`src/rtl/branch_resolve_ctrl_if.sv`:
```
// Shared types and the decode/fetch-facing bundle of the branch resolution
// controller. The package holds the branch condition encoding used by decode.

package rv32_pkg;
  // Branch condition codes. Codes 6 and 7 are reserved and never resolve taken.
  typedef enum logic [2:0] {
    COMP_EQ   = 3'd0,
    COMP_NE   = 3'd1,
    COMP_LT   = 3'd2,
    COMP_GE   = 3'd3,
    COMP_LTU  = 3'd4,
    COMP_GEU  = 3'd5,
    COMP_RSV6 = 3'd6,
    COMP_RSV7 = 3'd7
  } rv32_compop;
endpackage

// Descriptor, flag, redirect and status signals between the pipeline
// (master side) and the branch resolution controller (slave side).
interface branch_resolve_ctrl_if #(
  parameter int XLEN  = 32,
  parameter int CNT_W = 16
);
  import rv32_pkg::*;

  // descriptor from decode
  logic             i_req_valid;
  logic             o_req_ready;
  rv32_compop       i_req_compop;
  logic             i_req_uncond;
  logic             i_req_pred_taken;
  logic [XLEN-1:0]  i_req_target;
  logic [XLEN-1:0]  i_req_pc_next;

  // ALU flag word {V,C,Z,N}
  logic             i_flags_valid;
  logic [3:0]       i_flags;

  // redirect to fetch
  logic             o_redirect_valid;
  logic             i_redirect_ready;
  logic [XLEN-1:0]  o_redirect_pc;

  // pipeline control and status
  logic             o_flush;
  logic             o_resolved;
  logic             o_taken;
  logic [CNT_W-1:0] o_mispredict_cnt;

  modport master (
    output i_req_valid, i_req_compop, i_req_uncond, i_req_pred_taken,
           i_req_target, i_req_pc_next, i_flags_valid, i_flags,
           i_redirect_ready,
    input  o_req_ready, o_redirect_valid, o_redirect_pc, o_flush,
           o_resolved, o_taken, o_mispredict_cnt
  );

  modport slave (
    input  i_req_valid, i_req_compop, i_req_uncond, i_req_pred_taken,
           i_req_target, i_req_pc_next, i_flags_valid, i_flags,
           i_redirect_ready,
    output o_req_ready, o_redirect_valid, o_redirect_pc, o_flush,
           o_resolved, o_taken, o_mispredict_cnt
  );
endinterface

```
`src/rtl/branch_resolve_ctrl.sv`:
```
// Branch/jump resolution sequencer for the execute stage. Takes one
// descriptor at a time, evaluates its condition against the ALU flags,
// redirects fetch on a misprediction, then holds a flush for a fixed number
// of cycles. Also maintains a saturating mispredict counter.

// Evaluates a branch condition from the ALU flag word {V,C,Z,N}.
// Carry follows the "set means no borrow" convention, so C=1 means a >= b unsigned.
module comparison_unit
  import rv32_pkg::*;
(
  input  rv32_compop compop,
  input  logic [3:0] flags,
  output logic       taken
);
  logic flag_v;
  logic flag_c;
  logic flag_z;
  logic flag_n;

  assign flag_v = flags[3];
  assign flag_c = flags[2];
  assign flag_z = flags[1];
  assign flag_n = flags[0];

  // Condition decode; reserved codes fall through to not-taken.
  always_comb begin
    taken = 1'b0;
    case (compop)
      COMP_EQ:  taken = flag_z;
      COMP_NE:  taken = ~flag_z;
      COMP_LT:  taken = flag_n ^ flag_v;
      COMP_GE:  taken = ~(flag_n ^ flag_v);
      COMP_LTU: taken = ~flag_c;
      COMP_GEU: taken = flag_c;
      default:  taken = 1'b0;
    endcase
  end
endmodule

module branch_resolve_ctrl
  import rv32_pkg::*;
#(
  parameter int XLEN         = 32,
  parameter int FLUSH_CYCLES = 2,
  parameter int CNT_W        = 16
) (
  input  logic                  i_clk,
  input  logic                  i_rst_n,
  branch_resolve_ctrl_if.slave  bus
);

  // Flush down-counter only needs to hold FLUSH_CYCLES-1; keep at least one bit
  // so FLUSH_CYCLES of 0..2 still produce a legal vector.
  localparam int FCW = (FLUSH_CYCLES > 2) ? $clog2(FLUSH_CYCLES) : 1;
  localparam logic [FCW-1:0] FLUSH_LOAD = FCW'((FLUSH_CYCLES > 0) ? FLUSH_CYCLES - 1 : 0);

  typedef enum logic [1:0] {
    S_IDLE       = 2'd0,
    S_WAIT_FLAGS = 2'd1,
    S_REDIRECT   = 2'd2,
    S_FLUSH      = 2'd3
  } state_t;

  state_t           state_reg,       state_next;
  rv32_compop       compop_reg,      compop_next;
  logic             uncond_reg,      uncond_next;
  logic             pred_taken_reg,  pred_taken_next;
  logic [XLEN-1:0]  target_reg,      target_next;
  logic [XLEN-1:0]  pc_next_reg,     pc_next_next;
  logic [XLEN-1:0]  redirect_pc_reg, redirect_pc_next;
  logic [FCW-1:0]   flush_cnt_reg,   flush_cnt_next;
  logic             resolved_reg,    resolved_next;
  logic             taken_reg,       taken_next;
  logic [CNT_W-1:0] cnt_reg,         cnt_next;

  // Resolution event of the current cycle, shared by both resolve paths.
  logic             resolve;
  logic             res_taken;
  logic             res_pred;
  logic [XLEN-1:0]  res_target;
  logic [XLEN-1:0]  res_pc_next;

  logic             cmp_taken;

  comparison_unit u_cmp (
    .compop (compop_reg),
    .flags  (bus.i_flags),
    .taken  (cmp_taken)
  );

  // State register and all datapath registers; reset drops any in-flight work.
  always_ff @(posedge i_clk or negedge i_rst_n) begin
    if (!i_rst_n) begin
      state_reg       <= S_IDLE;
      compop_reg      <= COMP_EQ;
      uncond_reg      <= 1'b0;
      pred_taken_reg  <= 1'b0;
      target_reg      <= '0;
      pc_next_reg     <= '0;
      redirect_pc_reg <= '0;
      flush_cnt_reg   <= '0;
      resolved_reg    <= 1'b0;
      taken_reg       <= 1'b0;
      cnt_reg         <= '0;
    end else begin
      state_reg       <= state_next;
      compop_reg      <= compop_next;
      uncond_reg      <= uncond_next;
      pred_taken_reg  <= pred_taken_next;
      target_reg      <= target_next;
      pc_next_reg     <= pc_next_next;
      redirect_pc_reg <= redirect_pc_next;
      flush_cnt_reg   <= flush_cnt_next;
      resolved_reg    <= resolved_next;
      taken_reg       <= taken_next;
      cnt_reg         <= cnt_next;
    end
  end

  // Next-state logic: accept, resolve, redirect handshake and flush countdown.
  always_comb begin
    state_next       = state_reg;
    compop_next      = compop_reg;
    uncond_next      = uncond_reg;
    pred_taken_next  = pred_taken_reg;
    target_next      = target_reg;
    pc_next_next     = pc_next_reg;
    redirect_pc_next = redirect_pc_reg;
    flush_cnt_next   = flush_cnt_reg;
    resolved_next    = 1'b0;
    taken_next       = 1'b0;
    cnt_next         = cnt_reg;

    resolve     = 1'b0;
    res_taken   = 1'b0;
    res_pred    = 1'b0;
    res_target  = target_reg;
    res_pc_next = pc_next_reg;

    case (state_reg)
      S_IDLE: begin
        if (bus.i_req_valid) begin
          compop_next     = bus.i_req_compop;
          uncond_next     = bus.i_req_uncond;
          pred_taken_next = bus.i_req_pred_taken;
          target_next     = bus.i_req_target;
          pc_next_next    = bus.i_req_pc_next;
          if (bus.i_req_uncond) begin
            // Jumps need no flags: resolve taken in the accept cycle straight
            // from the incoming descriptor.
            resolve     = 1'b1;
            res_taken   = 1'b1;
            res_pred    = bus.i_req_pred_taken;
            res_target  = bus.i_req_target;
            res_pc_next = bus.i_req_pc_next;
            state_next  = bus.i_req_pred_taken ? S_IDLE : S_REDIRECT;
          end else begin
            state_next = S_WAIT_FLAGS;
          end
        end
      end

      S_WAIT_FLAGS: begin
        if (bus.i_flags_valid) begin
          resolve    = 1'b1;
          res_taken  = uncond_reg | cmp_taken;
          res_pred   = pred_taken_reg;
          state_next = (res_taken == pred_taken_reg) ? S_IDLE : S_REDIRECT;
        end
      end

      S_REDIRECT: begin
        if (bus.i_redirect_ready) begin
          if (FLUSH_CYCLES > 0) begin
            flush_cnt_next = FLUSH_LOAD;
            state_next     = S_FLUSH;
          end else begin
            state_next = S_IDLE;
          end
        end
      end

      S_FLUSH: begin
        if (flush_cnt_reg == '0) begin
          state_next = S_IDLE;
        end else begin
          flush_cnt_next = flush_cnt_reg - 1'b1;
        end
      end

      default: state_next = S_IDLE;
    endcase

    // Resolution side effects: status pulse, redirect target, mispredict count.
    if (resolve) begin
      resolved_next    = 1'b1;
      taken_next       = res_taken;
      redirect_pc_next = res_taken ? res_target : res_pc_next;
      if ((res_taken != res_pred) && (cnt_reg != {CNT_W{1'b1}})) begin
        cnt_next = cnt_reg + 1'b1;
      end
    end
  end

  // Handshake and flush outputs decode straight from state, so nothing
  // combinational leaks from the request inputs to o_req_ready.
  assign bus.o_req_ready      = (state_reg == S_IDLE);
  assign bus.o_redirect_valid = (state_reg == S_REDIRECT);
  assign bus.o_flush          = (state_reg == S_FLUSH);
  assign bus.o_redirect_pc    = redirect_pc_reg;
  assign bus.o_resolved       = resolved_reg;
  assign bus.o_taken          = taken_reg;
  assign bus.o_mispredict_cnt = cnt_reg;

endmodule

```
`src/flat_wrapper.sv`:
```
// flat-port wrapper written by rule: the top's interface ports become plain ports
module branch_resolve_ctrl_flat import rv32_pkg::*;
#(
  parameter int XLEN         = 32,
  parameter int FLUSH_CYCLES = 2,
  parameter int CNT_W        = 16
)
  (i_clk, i_rst_n, bus_i_req_valid, bus_i_req_compop, bus_i_req_uncond, bus_i_req_pred_taken, bus_i_req_target, bus_i_req_pc_next, bus_i_flags_valid, bus_i_flags, bus_i_redirect_ready, bus_o_req_ready, bus_o_redirect_valid, bus_o_redirect_pc, bus_o_flush, bus_o_resolved, bus_o_taken, bus_o_mispredict_cnt);
  branch_resolve_ctrl_if #(.XLEN(XLEN), .CNT_W(CNT_W)) bus_i ();
  input  logic i_clk;
  input  logic i_rst_n;
  input wire logic [$bits(bus_i.i_req_valid)-1:0] bus_i_req_valid;
  input wire logic [$bits(bus_i.i_req_compop)-1:0] bus_i_req_compop;
  input wire logic [$bits(bus_i.i_req_uncond)-1:0] bus_i_req_uncond;
  input wire logic [$bits(bus_i.i_req_pred_taken)-1:0] bus_i_req_pred_taken;
  input wire logic [$bits(bus_i.i_req_target)-1:0] bus_i_req_target;
  input wire logic [$bits(bus_i.i_req_pc_next)-1:0] bus_i_req_pc_next;
  input wire logic [$bits(bus_i.i_flags_valid)-1:0] bus_i_flags_valid;
  input wire logic [$bits(bus_i.i_flags)-1:0] bus_i_flags;
  input wire logic [$bits(bus_i.i_redirect_ready)-1:0] bus_i_redirect_ready;
  output wire logic [$bits(bus_i.o_req_ready)-1:0] bus_o_req_ready;
  output wire logic [$bits(bus_i.o_redirect_valid)-1:0] bus_o_redirect_valid;
  output wire logic [$bits(bus_i.o_redirect_pc)-1:0] bus_o_redirect_pc;
  output wire logic [$bits(bus_i.o_flush)-1:0] bus_o_flush;
  output wire logic [$bits(bus_i.o_resolved)-1:0] bus_o_resolved;
  output wire logic [$bits(bus_i.o_taken)-1:0] bus_o_taken;
  output wire logic [$bits(bus_i.o_mispredict_cnt)-1:0] bus_o_mispredict_cnt;
  assign bus_i.i_req_valid = bus_i_req_valid;
  assign bus_i.i_req_compop = bus_i_req_compop;
  assign bus_i.i_req_uncond = bus_i_req_uncond;
  assign bus_i.i_req_pred_taken = bus_i_req_pred_taken;
  assign bus_i.i_req_target = bus_i_req_target;
  assign bus_i.i_req_pc_next = bus_i_req_pc_next;
  assign bus_i.i_flags_valid = bus_i_flags_valid;
  assign bus_i.i_flags = bus_i_flags;
  assign bus_i.i_redirect_ready = bus_i_redirect_ready;
  assign bus_o_req_ready = bus_i.o_req_ready;
  assign bus_o_redirect_valid = bus_i.o_redirect_valid;
  assign bus_o_redirect_pc = bus_i.o_redirect_pc;
  assign bus_o_flush = bus_i.o_flush;
  assign bus_o_resolved = bus_i.o_resolved;
  assign bus_o_taken = bus_i.o_taken;
  assign bus_o_mispredict_cnt = bus_i.o_mispredict_cnt;
  branch_resolve_ctrl #(.XLEN(XLEN), .FLUSH_CYCLES(FLUSH_CYCLES), .CNT_W(CNT_W)) u_core (.i_clk(i_clk), .i_rst_n(i_rst_n), .bus(bus_i));
endmodule
```
`config.mk`:
```
export PLATFORM = ihp-sg13g2
export DESIGN_NAME = branch_resolve_ctrl_flat
export DESIGN_NICKNAME = d
export VERILOG_FILES = /design/src/rtl/branch_resolve_ctrl_if.sv /design/src/rtl/branch_resolve_ctrl.sv /design/src/flat_wrapper.sv
export SDC_FILE = /design/constraint.sdc
export NUM_CORES = 1
export LEC_CHECK = 0
export ABC_CLOCK_PERIOD_IN_PS = 3600
export BUFFER_PORTS_ARGS = -buffer_cell sg13g2_buf_2
export CAP_MARGIN = 20
export CORE_MARGIN = 24
export CORE_UTILIZATION = 45
export DETAILED_ROUTE_END_ITERATION = 10
export PLACE_DENSITY = 0.8
export SYNTH_ARGS = -nofsm -noshare
export SYNTH_HDL_FRONTEND = slang
export SYNTH_SLANG_ARGS = --single-unit
```
`constraint.sdc`:
```
create_clock -name i_clk -period 3.6 [get_ports i_clk]
set_input_delay 0.18 -clock i_clk [delete_from_list [all_inputs] [get_ports i_clk]]
set_output_delay 0.18 -clock i_clk [all_outputs]
set_load 0.005 [all_outputs]
```
`ihp-sg13g2_excerpts/config.mk`:
```
# From ihp-sg13g2/config.mk (excerpt)
# The design's config.mk overrides what is set with ?=.
export DONT_USE_CELLS += \
sg13g2_lgcp_1 \
sg13g2_sighold \
sg13g2_slgcp_1 \
sg13g2_dfrbp_2
export CORE_MARGIN ?= 17.5
export PLACE_DENSITY ?= 0.65
export MIN_ROUTING_LAYER    ?= Metal2
export MAX_ROUTING_LAYER    ?= Metal5
```
`ihp-sg13g2_excerpts/tech.lef`:
```
# From ihp-sg13g2/lef/sg13g2_tech.lef (excerpt)
LAYER Metal2
  TYPE ROUTING ;
  DIRECTION VERTICAL ;
  PITCH 0.48 ;
  WIDTH 0.20 ;
END Metal2
LAYER Metal3
  TYPE ROUTING ;
  DIRECTION HORIZONTAL ;
  PITCH 0.42 ;
  WIDTH 0.20 ;
END Metal3
LAYER Metal4
  TYPE ROUTING ;
  DIRECTION VERTICAL ;
  PITCH 0.48 ;
  WIDTH 0.20 ;
END Metal4
LAYER Metal5
  TYPE ROUTING ;
  DIRECTION HORIZONTAL ;
  PITCH 0.42 ;
  WIDTH 0.20 ;
END Metal5
# From ihp-sg13g2/lef/sg13g2_stdcell.lef (excerpt)
SITE CoreSite
  CLASS CORE ;
  SIZE 0.48 BY 3.78 ;
END CoreSite
```
`ihp-sg13g2_excerpts/setRC.tcl`:
```
# From ihp-sg13g2/setRC.tcl (excerpt)
# kohm/um and pF/um, for estimates until the routed wires are extracted.
set_layer_rc -layer Metal2 -resistance 2.53519E-03 -capacitance 1.69121E-04
set_layer_rc -layer Metal3 -resistance 1.54329E-03 -capacitance 1.82832E-04
set_layer_rc -layer Metal4 -resistance 6.31424E-04 -capacitance 1.66454E-04
set_layer_rc -layer Metal5 -resistance 6.84051E-04 -capacitance 8.57431E-05
set_wire_rc -signal -resistance 2.07259E-03 -capacitance 1.73072E-04
set_wire_rc -clock -resistance 2.48603E-03 -capacitance 1.44812E-04
```
`ihp-sg13g2_excerpts/cells.lib`:
```
/* Parts of the Liberty data used for synthesis and timing (excerpt, values as in the source).
   Cells: for some kinds of gate, the type with the most instances after synthesis (run 1). It also
   covers part of the worst setup path after layout (run 1). Some of that path's arcs have their
   delay table, with only the index points near the path's slews and loads. Where several tables fit
   an arc's edges, the slowest sets its delay; tables that set no delay on this path are left out.
   Everything else is left out. */
/* ihp-sg13g2/lib/sg13g2_stdcell_typ_1p20V_25C.lib */
library (sg13g2_stdcell_typ_1p20V_25C) {
  delay_model : table_lookup;
  capacitive_load_unit (1,pf);
  leakage_power_unit : "1pW";
  time_unit : "1ns";
  voltage_unit : "1V";
  input_threshold_pct_fall : 50;
  input_threshold_pct_rise : 50;
  nom_temperature : 25;
  nom_voltage : 1.2;
  output_threshold_pct_fall : 50;
  output_threshold_pct_rise : 50;
  slew_lower_threshold_pct_fall : 20;
  slew_lower_threshold_pct_rise : 20;
  slew_upper_threshold_pct_fall : 80;
  slew_upper_threshold_pct_rise : 80;
  operating_conditions (sg13g2_stdcell_typ_1p20V_25C) {
    process : 1;
    temperature : 25;
    voltage : 1.2;
  }
  lu_table_template (TIMING_DELAY_7x7ds1) {
    variable_1 : input_net_transition;
    variable_2 : total_output_net_capacitance;
  }
  cell (sg13g2_a21oi_1) {
    area : 9.072;
    cell_leakage_power : 114.477;
    pin (Y) {
      direction : "output";
      function : "!((A1*A2)+B1)";
      max_capacitance : 0.3;
    }
    pin (A1) {
      direction : "input";
      capacitance : 0.00301392;
    }
    pin (A2) {
      direction : "input";
      capacitance : 0.00304949;
    }
    pin (B1) {
      direction : "input";
      capacitance : 0.00287829;
    }
  }
  cell (sg13g2_a221oi_1) {
    area : 14.5152;
    pin (Y) {
      direction : "output";
      function : "!((A1*A2)+(B1*B2)+C1)";
      max_capacitance : 0.3;
      timing () {
        related_pin : "B2";
        timing_sense : negative_unate;
        timing_type : combinational;
        when : "(A1 * !A2 * B1 * !C1)";
        cell_rise (TIMING_DELAY_7x7ds1) {
          index_1 ("0.0186, 0.0966");
          index_2 ("0.001, 0.0234");
          values ( \
            "0.107336, 0.3069", \
            "0.136267, 0.33759" \
          );
        }
      }
    }
    pin (A1) {
      direction : "input";
      capacitance : 0.00296655;
    }
    pin (A2) {
      direction : "input";
      capacitance : 0.00300247;
    }
    pin (B1) {
      direction : "input";
      capacitance : 0.00292453;
    }
    pin (B2) {
      direction : "input";
      capacitance : 0.00302059;
    }
    pin (C1) {
      direction : "input";
      capacitance : 0.0028559;
    }
  }
  cell (sg13g2_and2_1) {
    area : 9.072;
    pin (X) {
      direction : "output";
      function : "(A*B)";
      max_capacitance : 0.3;
      timing () {
        related_pin : "A";
        timing_sense : positive_unate;
        timing_type : combinational;
        cell_fall (TIMING_DELAY_7x7ds1) {
          index_1 ("0.0966, 0.174");
          index_2 ("0.001, 0.0234, 0.039, 0.0648");
          values ( \
            "0.0899375, 0.147249, 0.182314, 0.239771", \
            "0.110853, 0.169767, 0.205039, 0.262522" \
          );
        }
      }
    }
    pin (A) {
      direction : "input";
      capacitance : 0.00254256;
    }
    pin (B) {
      direction : "input";
      capacitance : 0.00253612;
    }
  }
  cell (sg13g2_buf_1) {
    area : 7.2576;
    pin (X) {
      direction : "output";
      function : "A";
      max_capacitance : 0.3;
      timing () {
        related_pin : "A";
        timing_sense : positive_unate;
        timing_type : combinational;
        cell_fall (TIMING_DELAY_7x7ds1) {
          index_1 ("0.0186, 0.0966, 0.174");
          index_2 ("0.0234, 0.039");
          values ( \
            "0.107891, 0.142774", \
            "0.142136, 0.177085", \
            "0.163464, 0.198522" \
          );
        }
      }
    }
    pin (A) {
      direction : "input";
      capacitance : 0.00226339;
    }
  }
  cell (sg13g2_dfrbpq_1) {
    area : 48.9888;
    cell_leakage_power : 510.516;
    pin (Q) {
      direction : "output";
      function : "IQ";
      max_capacitance : 0.3;
      timing () {
        related_pin : "CLK";
        timing_sense : non_unate;
        timing_type : rising_edge;
        cell_fall (TIMING_DELAY_7x7ds1) {
          index_1 ("0.0186, 0.0966");
          index_2 ("0.001, 0.0234");
          values ( \
            "0.154285, 0.209118", \
            "0.191894, 0.246853" \
          );
        }
      }
    }
    pin (CLK) {
      direction : "input";
      capacitance : 0.00276968;
    }
    pin (D) {
      direction : "input";
      capacitance : 0.00141962;
    }
    pin (RESET_B) {
      direction : "input";
      capacitance : 0.00508666;
    }
    ff (IQ,IQN) {
      clear : "RESET_B'";
      clocked_on : "CLK";
      next_state : "D";
    }
  }
  cell (sg13g2_mux2_1) {
    area : 18.144;
    cell_leakage_power : 246.339;
    pin (X) {
      direction : "output";
      function : "(!S*A0)+(S*A1)";
      max_capacitance : 0.3;
    }
    pin (A0) {
      direction : "input";
      capacitance : 0.00278055;
    }
    pin (A1) {
      direction : "input";
      capacitance : 0.00288461;
    }
    pin (S) {
      direction : "input";
      capacitance : 0.00505031;
    }
  }
  cell (sg13g2_nor2_1) {
    area : 7.2576;
    cell_leakage_power : 82.9235;
    pin (Y) {
      direction : "output";
      function : "!(A+B)";
      max_capacitance : 0.3;
      timing () {
        related_pin : "B";
        timing_sense : negative_unate;
        timing_type : combinational;
        cell_rise (TIMING_DELAY_7x7ds1) {
          index_1 ("0.0186, 0.0966, 0.174");
          index_2 ("0.0234, 0.039");
          values ( \
            "0.167884, 0.257977", \
            "0.203188, 0.293381", \
            "0.236449, 0.327929" \
          );
        }
        cell_fall (TIMING_DELAY_7x7ds1) {
          index_1 ("0.0966, 0.174");
          index_2 ("0.001, 0.0234, 0.039");
          values ( \
            "0.0431965, 0.119781, 0.157191", \
            "0.0545436, 0.154157, 0.198188" \
          );
        }
      }
    }
    pin (A) {
      direction : "input";
      capacitance : 0.00304068;
    }
    pin (B) {
      direction : "input";
      capacitance : 0.00291906;
    }
  }
}
```
=== Use of the excerpt's cells after synthesis (run 1) ===
{| class="wikitable"
|+ Cells by type
! library cell !! count !! area of all instances (um^2)
|-
| dfrbpq_1 || 122 || 5976.6
|-
| mux2_1 || 101 || 1832.5
|-
| a21oi_1 || 52 || 471.7
|-
| nor2_1 || 38 || 275.8
|-
| a221oi_1 || 31 || 450.0
|-
| buf_1 || 21 || 152.4
|-
| and2_1 || 7 || 63.5
|-
| types not in the excerpt (23) || 135 || 1391.6
|-
| all cells || 507 || 10614.2
|}

=== Cell delays on the worst setup path of the routed design (run 1) ===
With extracted wires. A load is pins plus wire; the timer also models wire resistance, so a delay can differ from the table's value at that load.

* Kind: reg-to-reg
* Clock arrival at the launching flip-flop: 0.3626 ns

{| class="wikitable"
|+ Arcs
! library cell !! pins !! edges !! wire delay to the input (ns) !! input slew (ns) !! fanout !! output load (pF) !! arc delay (ns) !! arrival at the output (ns)
|-
| dfrbpq_1 || CLK->Q || rise->fall || 0.0000 || 0.0224 || 2 || 0.0075 || 0.1720 || 0.5346
|-
| buf_1 || A->X || fall->fall || 0.0000 || 0.0321 || 8 || 0.0334 || 0.1359 || 0.6706
|-
| and2_1 || A->X || fall->fall || 0.0001 || 0.1087 || 5 || 0.0247 || 0.1536 || 0.8243
|-
| nor2_1 || B->Y || fall->rise || 0.0004 || 0.0835 || 6 || 0.0309 || 0.2401 || 1.0648
|-
| buf_1 || A->X || rise->rise || 0.0003 || 0.2649 || 6 || 0.0256 || 0.1953 || 1.2604
|-
| buf_1 || A->X || rise->rise || 0.0003 || 0.1116 || 5 || 0.0193 || 0.1412 || 1.4018
|-
| buf_1 || A->X || rise->rise || 0.0002 || 0.0870 || 7 || 0.0287 || 0.1596 || 1.5617
|-
| buf_1 || A->X || rise->rise || 0.0006 || 0.1232 || 8 || 0.0309 || 0.1773 || 1.7396
|-
| nor2_1 || B->Y || rise->fall || 0.0002 || 0.1318 || 1 || 0.0050 || 0.0638 || 1.8037
|-
| a221oi_1 || B2->Y || fall->rise || 0.0001 || 0.0423 || 1 || 0.0041 || 0.1434 || 1.9472
|}

* Data arrival time: 1.9472 ns
* Required time: 3.8220 ns
* Path slack: 1.8748 ns

==> metrics, run 1 <==
Netlist cell types 30; max_cap viols 0; fin nets 826; layout cell share with drive strength beyond 1 0.2394; Slew @ Worst Pin 0.5604 ns; Cells after Synth 507; status complete, but fails checks; initial core utilization 0.4702; slowest cell delay on critical path 0.24 ns; Yosys Warn Count 1; worst hold-check path type in -> reg; via count 4,582; max-fanout violation count 1; Most common cell on crit path buf_1; hpwl dp 17,170 um; Synth Net Count 585; DR DRC count 0; vias in the first global route 4,950; Peak VDD IR 6138 uV; chip height 201.6 um; Top delay family on crit path buffers and inverters; Worst path slowest cell nor2_1; Tot Pwr 6.021 mW; fraction of synthesized area in multiplexers 0.1727; Clock Tree Root buf_8; worst skew pair latency 0.37 ns; I/O pin count 131; CP cell instances buf_1 > and2_1 > nor2_1 > buf_1 > buf_1 > buf_1 > buf_1 > nor2_1 > a221oi_1; Cell Area, Placed 11,720 sq um; CP required 3.82 ns; Core ar. 22,570 sq um; uppermost layer routed Metal4; fin crit period 1.725 ns; XOR/XNOR Fraction of Synth Area 0.01778; # setup viols final 0; final-report max-slew violation count 0; R2R Setup Slk 1.87 ns; Metal3 WL 9445 um; endpoint type of the worst setup path flip-flop; Seq/Total Area, Yosys 0.5631; failing checks max-fanout violations; CP Class reg -> reg; Crit. path cell count 9; Simple-Gate Fraction of Synth Area 0.07607; final setup TNS 0 ns; Layout Area Growth over Synthesis 31.21%; clock tree sinks 122; Die ar. 40,630 sq um; crit path max fanout 8; Iteration-0 DRC Markers 269; clock buffer count from CTS 49; relative max-transition margin 0.7765; pwr/cell area 432.3 nW/um^2; GR Util All Layers 0.07646; Pleak 668.1 nW; Die Wd 201.6 um; fmax 0.5796 GHz; first-pass GRT wire length 34,980 um; flops & latches, synth 122; tap cells 0; Final GP Congestion 0.5302; Hold Buf Count CTS 30; ANT cells 0; Via density 6.093; Pre-antenna DRT Iters 4; clock-pin slew on the worst setup and hold paths 0.02 ns; Critical Path Sink u_core.bus.o_redirect_pc[9]$_DFFE_PN0P_; total grt overflow 0; antenna-violating nets left 0; CTS max path bufs 3; period utilisation layout 0.4792; ys flop type dfrbpq_1; Mapped Area 10,610 sq um; compound-cell area share of the yosys netlist 0.1022; Reg2Reg Depth 9; count of buffer and inverter cells on the critical path 5; postcts setup bufs 0; clock skew 0.006940 ns; Hold Violations, Final 0; Arrival @ worst endpoint 1.95 ns; Port Buffers 130; WL/cell 30.38 um; Metal4 WL 341 um; initial antenna violation count 0; Finished Cell Area 13,930 sq um; kind of start point of the critical path flip-flop; H-tree levels 5; RSZ-0062 raised after global routing false; Metal2 Wirelength 13,060 um; largest net degree at the start of global routing 17; TritonCTS clock tree built; reg2reg end u_core.bus.o_redirect_pc[9]$_DFFE_PN0P_; PostCTS Resize Cnt 0; largest family of logic cells by synthesized area multiplexers; row count 39; total wire length 22,850 um; Critical path origin u_core.state_reg[0]$_DFFE_PN0P_; Avg Cell Area, Syn 20.94 sq um; r2r startpoint u_core.state_reg[0]$_DFFE_PN0P_
## worst min-delay path by stage
stage	start	to	slack, ns	cells past startpoint
floorplan	u_core.bus.o_redirect_pc[15]$_DFFE_PN0P_	u_core.bus.o_redirect_pc[15]$_DFFE_PN0P_	0.27	2
global placement	u_core.bus.o_mispredict_cnt[3]$_DFFE_PN0P_	u_core.bus.o_mispredict_cnt[3]$_DFFE_PN0P_	0.28	1
detailed placement	u_core.bus.o_redirect_pc[23]$_DFFE_PN0P_	u_core.bus.o_redirect_pc[23]$_DFFE_PN0P_	0.28	2
CTS	bus_i_req_pc_next[24]	u_core.pc_next_reg[24]$_DFFE_PN0P_	0.0009	2
global route	bus_i_req_target[15]	u_core.target_reg[15]$_DFFE_PN0P_	0.0001	2
finish	bus_i_req_pc_next[23]	u_core.pc_next_reg[23]$_DFFE_PN0P_	0.02	2
## cell usage in the layout (no fill, tap or decap)
cell type | Yosys | final
a21o_1 | 5 | 5
a21oi_1 | 52 | 52
a21oi_2 | 1 | 1
a221oi_1 | 31 | 31
a22oi_1 | 2 | 2
and2_1 | 7 | 7
and3_1 | 1 | 1
and4_1 | 4 | 4
buf_1 | 21 | 62
buf_16 | 3 | 16
buf_2 | 11 | 130
buf_8 | 2 | 33
dfrbpq_1 | 122 | 122
dlygate4sd3_1 | 0 | 41
inv_1 | 37 | 43
mux2_1 | 101 | 101
nand2_1 | 14 | 14
nand2b_1 | 5 | 5
nand3_1 | 7 | 7
nand3b_1 | 5 | 5
nand4_1 | 5 | 5
nor2_1 | 38 | 38
nor2b_1 | 2 | 2
nor3_1 | 1 | 1
nor4_1 | 1 | 1
o21ai_1 | 7 | 7
or2_1 | 2 | 2
or3_1 | 1 | 1
xnor2_1 | 2 | 2
xor2_1 | 11 | 11
## metrics by stage
step / instances / util / hold slack [ns] / setup WS, ns
floorplan: 507 / - / 0.2702 / 2.309
global placement: 656 / 0.5193 / 0.2766 / 1.958
detailed placement: 656 / 0.5193 / 0.2817 / 1.864
CTS: 741 / 0.6090 / 0.0009117 / 1.871
global route: 752 / 0.6170 / 0.0001486 / 1.693
finish: 752 / 0.6170 / 0.01816 / 1.875
## cells in the mapped netlist, types with 3 or more instances
| cell | number | area share |
|---|---|---|
| a21oi_1 | 52 | 0.044 |
| mux2_1 | 101 | 0.17 |
| nand2_1 | 14 | 0.0096 |
| nor2_1 | 38 | 0.026 |
| and2_1 | 7 | 0.0060 |
| nand3b_1 | 5 | 0.0060 |
| a21o_1 | 5 | 0.0060 |
| buf_2 | 11 | 0.0094 |
| and4_1 | 4 | 0.0055 |
| buf_4 | 6 | 0.0082 |
| buf_16 | 3 | 0.013 |
| nand4_1 | 5 | 0.0051 |
| nand3_1 | 7 | 0.0060 |
| xor2_1 | 11 | 0.015 |
| nand2b_1 | 5 | 0.0043 |
| o21ai_1 | 7 | 0.0060 |
| dfrbpq_1 | 122 | 0.56 |
| inv_1 | 37 | 0.019 |
| buf_1 | 21 | 0.014 |
| a221oi_1 | 31 | 0.042 |
## kinds of logic (layout without fill, tap and decap cells)
kind of cell,Yosys count,after routing
XOR/XNOR,13,13
buffers and inverters,80,325
multiplexers,101,101
AO/OA/AOI/OAI,98,98
flip-flops,122,122
AND/OR/NAND/NOR,93,93
## final cells by class
cell class / instances / area (sq um)
clock buffer: 49 / 1504
clock inverter: 6 / 32.66
fill: 1067 / 8646
inverter: 37 / 201.4
multi-input combinational: 305 / 3914
sequential: 122 / 5977
timing repair buffer: 233 / 2299
## worst register-to-register path, stage by stage, from the launching register on
cell and delay [ns]:
dfrbpq_1 0.17, buf_1 0.14, and2_1 0.15, nor2_1 0.24, buf_1 0.20, buf_1 0.14, buf_1 0.16, buf_1 0.18
nor2_1 0.06, a221oi_1 0.14
## report_power, final
part	internal [mW]	switching (mW)
clock network	1.32	0.523
registers	2.69	0.226
logic	0.714	0.549
total	4.72	1.30
## routing by layer
layer   GRT usage  up-vias
Metal3     0.1149       69
Metal1          -     2366
Metal2     0.2004     2147
Metal5          0        -
Metal4          0        0
Power figures use the tool's default switching activity.
==> inputs of run 2 (changes only) <==
--- a/config.mk
+++ b/config.mk
@@ -5,13 +5,14 @@
 export SDC_FILE = /design/constraint.sdc
 export NUM_CORES = 1
 export LEC_CHECK = 0
-export ABC_CLOCK_PERIOD_IN_PS = 3600
+export ABC_AREA = 1
+export ABC_CLOCK_PERIOD_IN_PS = 1400
 export BUFFER_PORTS_ARGS = -buffer_cell sg13g2_buf_2
 export CAP_MARGIN = 20
 export CORE_MARGIN = 24
 export CORE_UTILIZATION = 45
 export DETAILED_ROUTE_END_ITERATION = 10
-export PLACE_DENSITY = 0.8
+export PLACE_DENSITY = 0.83
 export SYNTH_ARGS = -nofsm -noshare
 export SYNTH_HDL_FRONTEND = slang
 export SYNTH_SLANG_ARGS = --single-unit
==> constraint.sdc (replaced) <==
create_clock -name i_clk -period 1.4 [get_ports i_clk]
set_input_delay 0.07 -clock i_clk [delete_from_list [all_inputs] [get_ports i_clk]]
set_output_delay 0.07 -clock i_clk [all_outputs]
set_load 0.005 [all_outputs]
==> run 2 against run 1 <==
The run ends with max-fanout violations, negative setup slack unresolved; sequential cell count did not move; via count up 21%; cell area rose by 7.8%; critical endpoint is now u_core.bus.o_mispredict_cnt[8]$_DFFE_PN0P_; combinational power rose to 2.5 times the previous value; clock skew barely moved; synthesized cell count increased by 25%; critical path depth rose by 2; die area shrank 1.3%; hold slack improved by 0.0096 ns; non-clock buffer count grew 86; utilization rose by 5.2 points.
==> metrics, run 2 <==
Critical Path Sink u_core.bus.o_mispredict_cnt[8]$_DFFE_PN0P_; final-report max-slew violation count 0; GR Util All Layers 0.08596; Die Wd 200.3 um; period utilisation layout 1.058; Netlist cell types 24; Synth area leaders dfrbpq_1, o21ai_1, a21oi_1; clock-pin slew on the worst setup and hold paths 0.02 ns; ANT cells 0; layout cell share with drive strength beyond 1 0.2335; chip height 200.3 um; tap cells 0; CTS max path bufs 3; first-pass GRT wire length 38,650 um; sequential share of power 0.478; via count 5,541; Via density 5.724; Clock Tree Root buf_8; clock skew 0.006943 ns; Synth Net Count 712; Hold Violations, Final 0; internal power 11.69 mW; pwr/cell area 1012 nW/um^2; Reg2Reg Depth 11; post-place setup slack -0.004944 ns; clock tree sinks 122; initial core utilization 0.4654; max_cap viols 0; fin cells 968; status complete, but fails checks; Slew @ Worst Pin 0.2373 ns; Pleak 611.0 nW; Seq/Total Area, Yosys 0.5725; antenna-violating nets left 0; Iteration-0 DRC Markers 386; # setup viols final 14; fmax 0.6750 GHz; DR DRC count 0; Pre-antenna DRT Iters 5; Cell Area, Placed 12,240 sq um; fin util 0.6691; worst skew pair latency 0.37 ns; Logic pwr share 0.211; Port Buffers 130; Critical path origin u_core.bus.o_mispredict_cnt[0]$_DFFE_PN0P_; worst hold-check path type in -> reg; initial antenna violation count 0; Fillers 993; CP Class reg -> reg; Die ar. 40,130 sq um; largest net degree at the start of global routing 17; dpl cells 837; Metal4 WL 1121 um; R2R Setup Slk -0.08 ns; Synth top area share 0.5725; row count 39; fin nets 1,042; Cells after Synth 634; Avg Cell Area, Syn 16.47 sq um; Commonest cells post-synth dfrbpq_1, o21ai_1, inv_1, nand2_1, a21oi_1; Arrival @ worst endpoint 1.73 ns; final setup TNS -0.8947 ns; TritonCTS clock tree built; Psw 3.501 mW; Clk pwr share 0.311; reg2reg end u_core.bus.o_mispredict_cnt[8]$_DFFE_PN0P_; max-fanout violation count 1; r2r startpoint u_core.bus.o_mispredict_cnt[0]$_DFFE_PN0P_; total wire length 25,490 um; kind of start point of the critical path flip-flop; Layout Area Growth over Synthesis 43.76%; vias in the first global route 5,546; most frequent cells in the layout buf_2, dfrbpq_1, o21ai_1; total grt overflow 0; hpwl dp 17,480 um; crit path max fanout 5; Metal3 WL 10,530 um; Final GP Congestion 0.5202; Mapped Area 10,440 sq um; Min Hold Slack 0.02780 ns; final worst slack -0.08159 ns; Core ar. 22,430 sq um; H-tree levels 5; Peak VDD IR 14,170 uV; RSZ-0062 raised after global routing true; CP required 1.65 ns; flops & latches, synth 122; uppermost layer routed Metal5; endpoint type of the worst setup path flip-flop; I/O pin count 131; most common cell after layout, fill and taps aside buf_2; relative max-transition margin 0.9054; most common cell in the netlist dfrbpq_1; fin crit period 1.482 ns; ys flop type dfrbpq_1; Tot Pwr 15.20 mW; area leader, netlist dfrbpq_1; Net Sw Frac 0.2304; Yosys Warn Count 1; clock buffer count from CTS 49; Metal2 Wirelength 13,780 um; WL/cell 26.33 um; failing checks max-fanout violations, negative setup slack; Finished Cell Area 15,010 sq um
[run 2: changes by cell type after synthesis, sizes merged, moves of 27 or more]
cell | before | now
inv | 37 | 92
mux2 | 101 | 28
nand2 | 14 | 77
o21ai | 7 | 101
a221oi | 31 | 0
nand3 | 7 | 34
[run 2: critical path, stage by stage (launching register included)]
cell and delay, ns:
dfrbpq_2 0.18, nand2_2 0.07, nor3_2 0.10, nand4_1 0.11
buf_2 0.10, nor3_2 0.10, nand4_1 0.17, nor3_2 0.11
nand3_1 0.18, buf_2 0.15, nand3_1 0.05, nand2_1 0.05
[run 2: routing by layer]
| layer | GRT usage | vias up |
|---|---|---|
| Metal1 | - | 2843 |
| Metal2 | 0.2245 | 2489 |
| Metal3 | 0.1298 | 199 |
| Metal4 | 0 | 10 |
| Metal5 | 0 | - |
[run 2: worst min-delay path by stage]
stage	start	to	cells past startpoint
after floorplan	i_rst_n	u_core.bus.o_mispredict_cnt[10]$_DFFE_PN0P_	0
after global placement	bus_i_req_compop[2]	u_core.compop_reg[2]$_DFFE_PN0P_	3
after detailed placement	bus_i_req_pc_next[16]	u_core.pc_next_reg[16]$_DFFE_PN0P_	3
after CTS	bus_i_req_valid	u_core.uncond_reg$_DFFE_PN0P_	4
after global routing	bus_i_req_uncond	u_core.state_reg[0]$_DFFE_PN0P_	4
final	bus_i_req_uncond	u_core.state_reg[0]$_DFFE_PN0P_	4
[run 2: layout make-up]
cell class | instances | area, sq um | share of cell area
clock buffer | 49 | 1504 | 0.1002
clock inverter | 6 | 32.66 | 0.002176
inverter | 92 | 506.2 | 0.03373
multi-input combinational | 380 | 3645 | 0.2429
sequential | 122 | 5986 | 0.3988
timing repair buffer | 319 | 3335 | 0.2222
[run 2: power groups by stage]
| stage | Combinational, mW | Sequential (mW) | Clock (mW) |
|---|---|---|---|
| 2_1_floorplan | 1.76 | 7.16 | 0 |
| 3_3_place_gp | 2.88 | 7.24 | 0 |
| 3_5_place_dp | 2.98 | 7.28 | 0 |
| 4_1_cts | 3.14 | 7.26 | 4.76 |
| 5_1_grt | 3.57 | 7.38 | 4.94 |
| 6_report | 3.21 | 7.27 | 4.72 |
[run 2: cells by family (layout without fill, tap and decap cells)]
| family | Yosys count | in the layout | share of synthesized area |
|---|---|---|---|
| compound gates | 177 | 177 | 0.1555 |
| flops | 122 | 122 | 0.5725 |
| mux | 28 | 28 | 0.04866 |
| simple gates | 163 | 163 | 0.1265 |
| buf+inv | 132 | 466 | 0.08012 |
| xor+xnor | 12 | 12 | 0.01668 |
[run 2: timing repair]
action,CTS,global route
resized for setup,1,13
endpoints found under the hold margin,75,1
hold buffers,70,1
endpoints found under the setup margin,10,51
pin swaps,0,3
setup buffers,1,4
